===== src/rtl/pipelined_core_param_pkg.sv =====
// Shared opcodes and instruction-format helpers for the parametrised 4-stage core.
// Format is [opc 3][rd RA][rs RA][rt RA]; fields are extracted from a 32-bit view of the word.
package pp_pkg;

  localparam logic [2:0] OPC_NOP  = 3'b000;
  localparam logic [2:0] OPC_ADD  = 3'b001;
  localparam logic [2:0] OPC_SUB  = 3'b010;
  localparam logic [2:0] OPC_AND  = 3'b011;
  localparam logic [2:0] OPC_OR   = 3'b100;
  localparam logic [2:0] OPC_XOR  = 3'b101;
  localparam logic [2:0] OPC_LDI  = 3'b110;
  localparam logic [2:0] OPC_HALT = 3'b111;

  function automatic int calc_ra(input int n);
    return $clog2(n);
  endfunction

  function automatic int calc_instr_w(input int ra);
    return 32'sd3 + 32'sd3 * ra;
  endfunction

  function automatic logic [2:0] get_opc(input logic [31:0] instr, input int ra);
    return 3'(instr >> (32'sd3 * ra));
  endfunction

  // pos selects the field: 0 = rt, 1 = rs, 2 = rd
  function automatic logic [31:0] get_field(input logic [31:0] instr, input int ra, input int pos);
    return (instr >> (pos * ra)) & ((32'd1 << ra) - 32'd1);
  endfunction

  function automatic logic [31:0] get_imm(input logic [31:0] instr, input int ra);
    return instr & ((32'd1 << (32'sd2 * ra)) - 32'd1);
  endfunction

  function automatic logic is_writer(input logic [2:0] opc);
    return (opc >= OPC_ADD) && (opc <= OPC_LDI);
  endfunction

endpackage


===== src/rtl/pipelined_core_param_if.sv =====
// Load/debug/retirement bus of the core: master is the host, slave is the core.
interface pipelined_core_param_if import pp_pkg::*; #(
  parameter int DATA_W     = 8,
  parameter int NREGS      = 4,
  parameter int IMEM_DEPTH = 16
);
  localparam int RA = calc_ra(NREGS);
  localparam int PA = calc_ra(IMEM_DEPTH);
  localparam int IW = calc_instr_w(RA);

  logic              en;
  logic              imem_we;
  logic [PA-1:0]     imem_waddr;
  logic [IW-1:0]     imem_wdata;
  logic [RA-1:0]     dbg_addr;
  logic [DATA_W-1:0] dbg_data;
  logic [PA-1:0]     pc;
  logic              wb_valid;
  logic [RA-1:0]     wb_rd;
  logic [DATA_W-1:0] wb_data;
  logic              halted;

  modport master (
    output en, imem_we, imem_waddr, imem_wdata, dbg_addr,
    input  dbg_data, pc, wb_valid, wb_rd, wb_data, halted
  );

  modport slave (
    input  en, imem_we, imem_waddr, imem_wdata, dbg_addr,
    output dbg_data, pc, wb_valid, wb_rd, wb_data, halted
  );
endinterface


===== src/rtl/pipelined_core_param_regfile.sv =====
// Architectural register file: two operand read ports, one debug read port, one write port.
module pp_regfile #(
  parameter  int DATA_W = 8,
  parameter  int NREGS  = 4,
  localparam int RA     = $clog2(NREGS)
) (
  input  logic              clk,
  input  logic              rst_n,
  input  logic              we,
  input  logic [RA-1:0]     waddr,
  input  logic [DATA_W-1:0] wdata,
  input  logic [RA-1:0]     raddr_a,
  input  logic [RA-1:0]     raddr_b,
  input  logic [RA-1:0]     dbg_addr,
  output logic [DATA_W-1:0] rdata_a,
  output logic [DATA_W-1:0] rdata_b,
  output logic [DATA_W-1:0] dbg_data
);
  logic [DATA_W-1:0] regs_r [NREGS];

  // register storage with asynchronous clear
  always_ff @(posedge clk or negedge rst_n) begin
    if (!rst_n) begin
      for (int i = 0; i < NREGS; i++) regs_r[i] <= '0;
    end else if (we) begin
      regs_r[waddr] <= wdata;
    end
  end

  assign rdata_a  = regs_r[raddr_a];
  assign rdata_b  = regs_r[raddr_b];
  assign dbg_data = regs_r[dbg_addr];
endmodule


===== src/rtl/pipelined_core_param.sv =====
// In-order IF/ID/EX/WB integer core with full forwarding, HALT and global enable.
// No stalls: operands are resolved at ID from EX, then EX_WB, then the register file.
module pipelined_core_param import pp_pkg::*; #(
  parameter int DATA_W     = 8,
  parameter int NREGS      = 4,
  parameter int IMEM_DEPTH = 16
) (
  input logic                    clk,
  input logic                    rst,
  pipelined_core_param_if.slave  bus
);
  localparam int RA = calc_ra(NREGS);
  localparam int PA = calc_ra(IMEM_DEPTH);
  localparam int IW = calc_instr_w(RA);

  logic [IW-1:0]     imem_r [IMEM_DEPTH];
  logic [PA-1:0]     pc_r;
  logic              fetch_stop_r;
  logic              if_id_valid_r;
  logic [IW-1:0]     if_id_instr_r;
  logic              id_ex_valid_r;
  logic [2:0]        id_ex_opc_r;
  logic [RA-1:0]     id_ex_rd_r;
  logic [DATA_W-1:0] id_ex_a_r, id_ex_b_r;
  logic              wb_valid_r, wb_halt_r, halted_r;
  logic [RA-1:0]     wb_rd_r;
  logic [DATA_W-1:0] wb_data_r;

  logic [2:0]        opc_s;
  logic [RA-1:0]     rd_s, rs_s, rt_s;
  logic [DATA_W-1:0] imm_s, rf_a_s, rf_b_s, op_a_s, op_b_s, alu_s;
  logic              ex_fwd_ok_s;

  // instruction memory load path, live even while the core is in reset
  always_ff @(posedge clk) begin
    if (bus.imem_we) imem_r[bus.imem_waddr] <= bus.imem_wdata;
  end

  assign opc_s = get_opc(32'(if_id_instr_r), RA);
  assign rd_s  = RA'(get_field(32'(if_id_instr_r), RA, 32'sd2));
  assign rs_s  = RA'(get_field(32'(if_id_instr_r), RA, 32'sd1));
  assign rt_s  = RA'(get_field(32'(if_id_instr_r), RA, 32'sd0));
  assign imm_s = DATA_W'(get_imm(32'(if_id_instr_r), RA));
  assign ex_fwd_ok_s = id_ex_valid_r && is_writer(id_ex_opc_r);

  pp_regfile #(.DATA_W(DATA_W), .NREGS(NREGS)) u_regfile (
    .clk      (clk),
    .rst_n    (rst),
    .we       (bus.en && wb_valid_r),
    .waddr    (wb_rd_r),
    .wdata    (wb_data_r),
    .raddr_a  (rs_s),
    .raddr_b  (rt_s),
    .dbg_addr (bus.dbg_addr),
    .rdata_a  (rf_a_s),
    .rdata_b  (rf_b_s),
    .dbg_data (bus.dbg_data)
  );

  // operand forwarding: youngest producer wins
  always_comb begin
    op_a_s = rf_a_s;
    op_b_s = rf_b_s;
    if (ex_fwd_ok_s && id_ex_rd_r == rs_s) op_a_s = alu_s;
    else if (wb_valid_r && wb_rd_r == rs_s) op_a_s = wb_data_r;
    else op_a_s = rf_a_s;
    if (ex_fwd_ok_s && id_ex_rd_r == rt_s) op_b_s = alu_s;
    else if (wb_valid_r && wb_rd_r == rt_s) op_b_s = wb_data_r;
    else op_b_s = rf_b_s;
  end

  // EX-stage ALU; LDI carries its immediate in operand a
  always_comb begin
    alu_s = '0;
    case (id_ex_opc_r)
      OPC_ADD:           alu_s = id_ex_a_r + id_ex_b_r;
      OPC_SUB:           alu_s = id_ex_a_r - id_ex_b_r;
      OPC_AND:           alu_s = id_ex_a_r & id_ex_b_r;
      OPC_OR:            alu_s = id_ex_a_r | id_ex_b_r;
      OPC_XOR:           alu_s = id_ex_a_r ^ id_ex_b_r;
      OPC_LDI:           alu_s = id_ex_a_r;
      OPC_NOP, OPC_HALT: alu_s = '0;
      default:           alu_s = '0;
    endcase
  end

  // pipeline registers, pc and halt tracking; everything holds while en is low
  always_ff @(posedge clk or negedge rst) begin
    if (!rst) begin
      pc_r          <= '0;
      fetch_stop_r  <= 1'b0;
      if_id_valid_r <= 1'b0;
      if_id_instr_r <= '0;
      id_ex_valid_r <= 1'b0;
      id_ex_opc_r   <= OPC_NOP;
      id_ex_rd_r    <= '0;
      id_ex_a_r     <= '0;
      id_ex_b_r     <= '0;
      wb_valid_r    <= 1'b0;
      wb_halt_r     <= 1'b0;
      wb_rd_r       <= '0;
      wb_data_r     <= '0;
      halted_r      <= 1'b0;
    end else if (bus.en) begin
      if (fetch_stop_r || (if_id_valid_r && opc_s == OPC_HALT)) begin
        fetch_stop_r  <= 1'b1;
        if_id_valid_r <= 1'b0;
        if_id_instr_r <= '0;
      end else begin
        if_id_valid_r <= 1'b1;
        if_id_instr_r <= imem_r[pc_r];
        pc_r          <= pc_r + PA'(1'b1);
      end
      id_ex_valid_r <= if_id_valid_r;
      id_ex_opc_r   <= if_id_valid_r ? opc_s : OPC_NOP;
      id_ex_rd_r    <= rd_s;
      id_ex_a_r     <= (opc_s == OPC_LDI) ? imm_s : op_a_s;
      id_ex_b_r     <= op_b_s;
      wb_valid_r    <= ex_fwd_ok_s;
      wb_halt_r     <= id_ex_valid_r && (id_ex_opc_r == OPC_HALT);
      wb_rd_r       <= id_ex_rd_r;
      wb_data_r     <= alu_s;
      if (wb_halt_r) halted_r <= 1'b1;
    end
  end

  assign bus.pc       = pc_r;
  assign bus.wb_valid = wb_valid_r;
  assign bus.wb_rd    = wb_rd_r;
  assign bus.wb_data  = wb_data_r;
  assign bus.halted   = halted_r;
endmodule


===== src/flat_wrapper.sv =====
// flat-port wrapper written by rule: the top's interface ports become plain ports
module pipelined_core_param_flat import pp_pkg::*;
#(
  parameter int DATA_W     = 8,
  parameter int NREGS      = 4,
  parameter int IMEM_DEPTH = 16
)
  (clk, rst, bus_en, bus_imem_we, bus_imem_waddr, bus_imem_wdata, bus_dbg_addr, bus_dbg_data, bus_pc, bus_wb_valid, bus_wb_rd, bus_wb_data, bus_halted);
  pipelined_core_param_if #(.DATA_W(DATA_W), .NREGS(NREGS), .IMEM_DEPTH(IMEM_DEPTH)) bus_i ();
  input logic clk;
  input logic rst;
  input wire logic [$bits(bus_i.en)-1:0] bus_en;
  input wire logic [$bits(bus_i.imem_we)-1:0] bus_imem_we;
  input wire logic [$bits(bus_i.imem_waddr)-1:0] bus_imem_waddr;
  input wire logic [$bits(bus_i.imem_wdata)-1:0] bus_imem_wdata;
  input wire logic [$bits(bus_i.dbg_addr)-1:0] bus_dbg_addr;
  output wire logic [$bits(bus_i.dbg_data)-1:0] bus_dbg_data;
  output wire logic [$bits(bus_i.pc)-1:0] bus_pc;
  output wire logic [$bits(bus_i.wb_valid)-1:0] bus_wb_valid;
  output wire logic [$bits(bus_i.wb_rd)-1:0] bus_wb_rd;
  output wire logic [$bits(bus_i.wb_data)-1:0] bus_wb_data;
  output wire logic [$bits(bus_i.halted)-1:0] bus_halted;
  assign bus_i.en = bus_en;
  assign bus_i.imem_we = bus_imem_we;
  assign bus_i.imem_waddr = bus_imem_waddr;
  assign bus_i.imem_wdata = bus_imem_wdata;
  assign bus_i.dbg_addr = bus_dbg_addr;
  assign bus_dbg_data = bus_i.dbg_data;
  assign bus_pc = bus_i.pc;
  assign bus_wb_valid = bus_i.wb_valid;
  assign bus_wb_rd = bus_i.wb_rd;
  assign bus_wb_data = bus_i.wb_data;
  assign bus_halted = bus_i.halted;
  pipelined_core_param #(.DATA_W(DATA_W), .NREGS(NREGS), .IMEM_DEPTH(IMEM_DEPTH)) u_core (.clk(clk), .rst(rst), .bus(bus_i));
endmodule

===== config.mk =====
export PLATFORM = ihp-sg13g2
export DESIGN_NAME = pipelined_core_param_flat
export DESIGN_NICKNAME = d
export VERILOG_FILES = /design/src/rtl/pipelined_core_param_pkg.sv /design/src/rtl/pipelined_core_param_if.sv /design/src/rtl/pipelined_core_param_regfile.sv /design/src/rtl/pipelined_core_param.sv /design/src/flat_wrapper.sv
export SDC_FILE = /design/constraint.sdc
export NUM_CORES = 1
export LEC_CHECK = 0
export BUFFER_PORTS_ARGS = -buffer_cell sg13g2_buf_2
export CAP_MARGIN = 20
export CELL_PAD_IN_SITES_DETAIL_PLACEMENT = 2
export CELL_PAD_IN_SITES_GLOBAL_PLACEMENT = 2
export CORE_MARGIN = 35
export CORE_UTILIZATION = 25
export DETAILED_ROUTE_END_ITERATION = 12
export PLACE_DENSITY_LB_ADDON = 0.1
export SLEW_MARGIN = 25
export SYNTH_ARGS = -nofsm -noshare
export SYNTH_HDL_FRONTEND = slang
export SYNTH_SLANG_ARGS = --single-unit

===== constraint.sdc =====
create_clock -name clk -period 2.8 [get_ports clk]
set_input_delay 0.14 -clock clk [delete_from_list [all_inputs] [get_ports clk]]
set_output_delay 0.14 -clock clk [all_outputs]
set_load 0.01 [all_outputs]

==> results.yml <==
worst_setup_path:
  r2r_end: "u_core.id_ex_a_r[7]$_DFFE_PN0P_"
  crit_type: "flop to flop"
  reg2reg_from: "u_core.id_ex_b_r[2]$_DFFE_PN0P_"
  rr_worst_depth: 11
  path_max_fanout: 7
  critPathCaptureType: "flop"
  rrSetupSlack_ns: 0.51
  arrival_ns: 2.42
  setup.worst_path.start_class: "flop"
  worstPathRequired_ns: 2.93
power_and_ir_drop:
  combPwrFrac_pct: 29.6
  leakage_uw: 3.932
  p_int_uw: 9833
  sw_frac_of_total_pct: 26.00
  peakVddDrop_uv: 6657
  clock_power_share_pct: 24.3
  p_switching_uw: 3457
  seq_power_share_pct: 46.1
  powerDensity_nw_per_um2: 527.4
routing:
  vias: 8016
  post-route-drc-count: 0
  routed_via_density: 6.538
  drt_pass1_iterations: 4
  dr.first_iter.drc_count: 303
  antenna_left: 0
  detail_route.wl_per_cell_microns: 41.55
  routed_wl_mm: 50.94
outcome:
  outcome: "finished, final reports clean"
floorplanning:
  coreArea_sq_um: 86200
  die_x_microns: 366.4
  taps: 0
  row_count: 77
  die_area_sq_um: 134300
  initial_core_util_pct: 25.49
  die_h_microns: 366.4
  ios: 43
timing:
  timing.final.crit_period_ns: 2.287
  max_freq_mhz: 437.3
  hold_viol: 0
  fin_setup_tns_ns: 0
  skew_ns: 0.006542
  slew_headroom_pct: 69.50
  setup_ws_ns: 0.5134
  finalCritPeriodShare_pct: 81.66
  tightestPinTransition_ns: 0.7648
  finalSetupViolations: 0
  rsz0062_at_grt: "false"
  drv_fanout: 0
  final_max_slew_viol_count: 0
place:
  io_buffer_count: 42
  dp_slack_ns: 0.4748
  detailed_place.area_sq_um: 23330
  place.gp.congestion: 0.4784
  dp_hpwl_mm: 38.71
global_route:
  grt_usage_pct: 5.001
  first_global_vias: 9204
  grt_pass1_wl_mm: 75.28
  antenna_found_initial: 0
  grt_remaining_overflow: 0
  grt_max_degree: 9
cts:
  clk_path_buf_depth: 3
  cts_hold_buffers: 0
  cts-resized-gates: 0
  htreeDepth: 3
  cts_sinks: 226
  clk_pin_slew_ns: 0.03
  post-cts-setup-buffers: 0
  tritoncts: "done"
  clk_latency_ns: 0.27
  cts_made_buffers: 38
  cts_root_buffer: "buf_16"
synth:
  synthCells: 998
  syn-cell-area_sq_um: 21970
  synth-seq-area-share_pct: 50.40
  synth_top_area_cell: "dfrbpq_1"
  avgSynthCellArea_sq_um: 22.01
  ys_ff_latch: 226
  ys_dominant_reg_cell: "dfrbpq_1"
  synth_area_leaders: "dfrbpq_1, mux2_1, mux4_1"
  yosysMostFrequentCell: "dfrbpq_1"
  synth_warnings: 1
  ys_types: 38
  synth_top_area_share_pct: 50.40
  ys_top_cells_by_count: "dfrbpq_1, mux2_1, buf_1, mux4_1, o21ai_1"
job:
  max_cap_violations: 0
hold_path:
  min_from: "bus_en"
  hold_path_end: "u_core.bus.wb_rd[0]$_DFFE_PN0P_"
  hold_class: "primary input to flop"
  worstHoldPathCells: 2
final_layout:
  syn2layout_area_growth_pct: 14.73
  fin_nets: 1242
  final_core_util_pct: 29.24
  layout-drive-gt1-share_pct: 7.993
  n_fill_cell: 5810
  n_antenna_cell: 0
  stdcell_area_sq_um: 25210
## registers in the layout, summed over array words and instances, names as in the netlist
name and count:
u_core.bus.wb_rd 2, u_core.id_ex_b_r 8, u_core.bus.wb_data 8, u_core.bus.halted 1
u_core.id_ex_valid_r 1, u_core.id_ex_rd_r 2, u_core.bus.pc 4, u_core.if_id_instr_r 9
u_core.id_ex_a_r 8, u_core.u_regfile.regs_r 32, u_core.id_ex_opc_r 3, u_core.wb_halt_r 1
u_core.imem_r 144, u_core.bus.wb_valid 1, u_core.if_id_valid_r 1, u_core.fetch_stop_r 1
## critical path, stage by stage, from the launching register on
cell	delay [ns]
dfrbpq_1	0.23
buf_1	0.17
or4_1	0.30
o21ai_1	0.16
a22oi_1	0.18
a21oi_2	0.11
mux2_1	0.17
a21o_1	0.12
nor4_2	0.21
mux2_1	0.16
nand4_1	0.20
o21ai_1	0.14
## layout make-up
class	instances	area, sq um	share of cell area [%]
tie	144	1045	4.146
sequential	226	11070	43.92
multi-input combinational	637	9885	39.22
timing repair buffer	155	1210	4.801
clock buffer	41	1860	7.378
clock inverter	2	18.14	0.07198
inverter	21	116.1	0.4607
## routing by layer
| metal | up-vias | GRT usage, % | wire length (microns) |
|---|---|---|---|
| Metal5 | - | 0 | 0 |
| Metal4 | 0 | 0.02193 | 325 |
| Metal3 | 31 | 8.018 | 22340 |
| Metal2 | 3802 | 12.38 | 28280 |
| Metal1 | 4183 | - | - |
## kinds of logic after synthesis
logic type      synth area share, %
flops                         50.40
compound gates                6.118
xor+xnor                      1.718
mux                           28.98
other cells                 0.03304
buf+inv                       4.576
simple gates                  8.177
## power by group through the flow
| stage | registers (uW) | logic (uW) | clock network, uW |
|---|---|---|---|
| after floorplan | 5830 | 3220 | 0 |
| after global placement | 6190 | 4050 | 0 |
| after detailed placement | 6190 | 4040 | 0 |
| after CTS | 6160 | 4060 | 3290 |
| after global routing | 6250 | 4350 | 3420 |
| final | 6130 | 3940 | 3220 |
## how the worst max path moves through the flow
stage / from / endpoint / slack (ns)
global route: u_core.id_ex_opc_r[0]$_DFFE_PN0P_ / u_core.id_ex_b_r[5]$_DFFE_PN0P_ / 0.30
detailed placement: u_core.id_ex_b_r[2]$_DFFE_PN0P_ / u_core.id_ex_b_r[7]$_DFFE_PN0P_ / 0.47
CTS: u_core.id_ex_b_r[2]$_DFFE_PN0P_ / u_core.id_ex_b_r[7]$_DFFE_PN0P_ / 0.45
floorplan: u_core.id_ex_b_r[0]$_DFFE_PN0P_ / u_core.id_ex_a_r[7]$_DFFE_PN0P_ / 1.02
global placement: u_core.id_ex_b_r[2]$_DFFE_PN0P_ / u_core.bus.wb_data[7]$_DFFE_PN0P_ / 0.48
finish: u_core.id_ex_b_r[2]$_DFFE_PN0P_ / u_core.id_ex_a_r[7]$_DFFE_PN0P_ / 0.51
## cell usage in the layout (no fill, tap or decap), types with 41 or more instances in the layout
cell,synthesis,layout
dfrbpq_1,226,226
mux2_1,206,206
tiehi,1,144
buf_1,95,108
mux4_1,69,69
o21ai_1,63,63
nand2_1,49,49
buf_2,13,47
nor2_1,44,44
buf_16,0,41
## per-stage QoR
step / cells / hold slack [ns] / total power, uW
after global routing: 1226 / 0.04618 / 14020
after CTS: 1226 / 0.03428 / 13510
after detailed placement: 1183 / 0.2762 / 10230
after floorplan: 1141 / 0.2370 / 9045
final: 1226 / 0.08961 / 13290
after global placement: 1183 / 0.2754 / 10230
No activity file was read; power rests on OpenSTA's default activity.
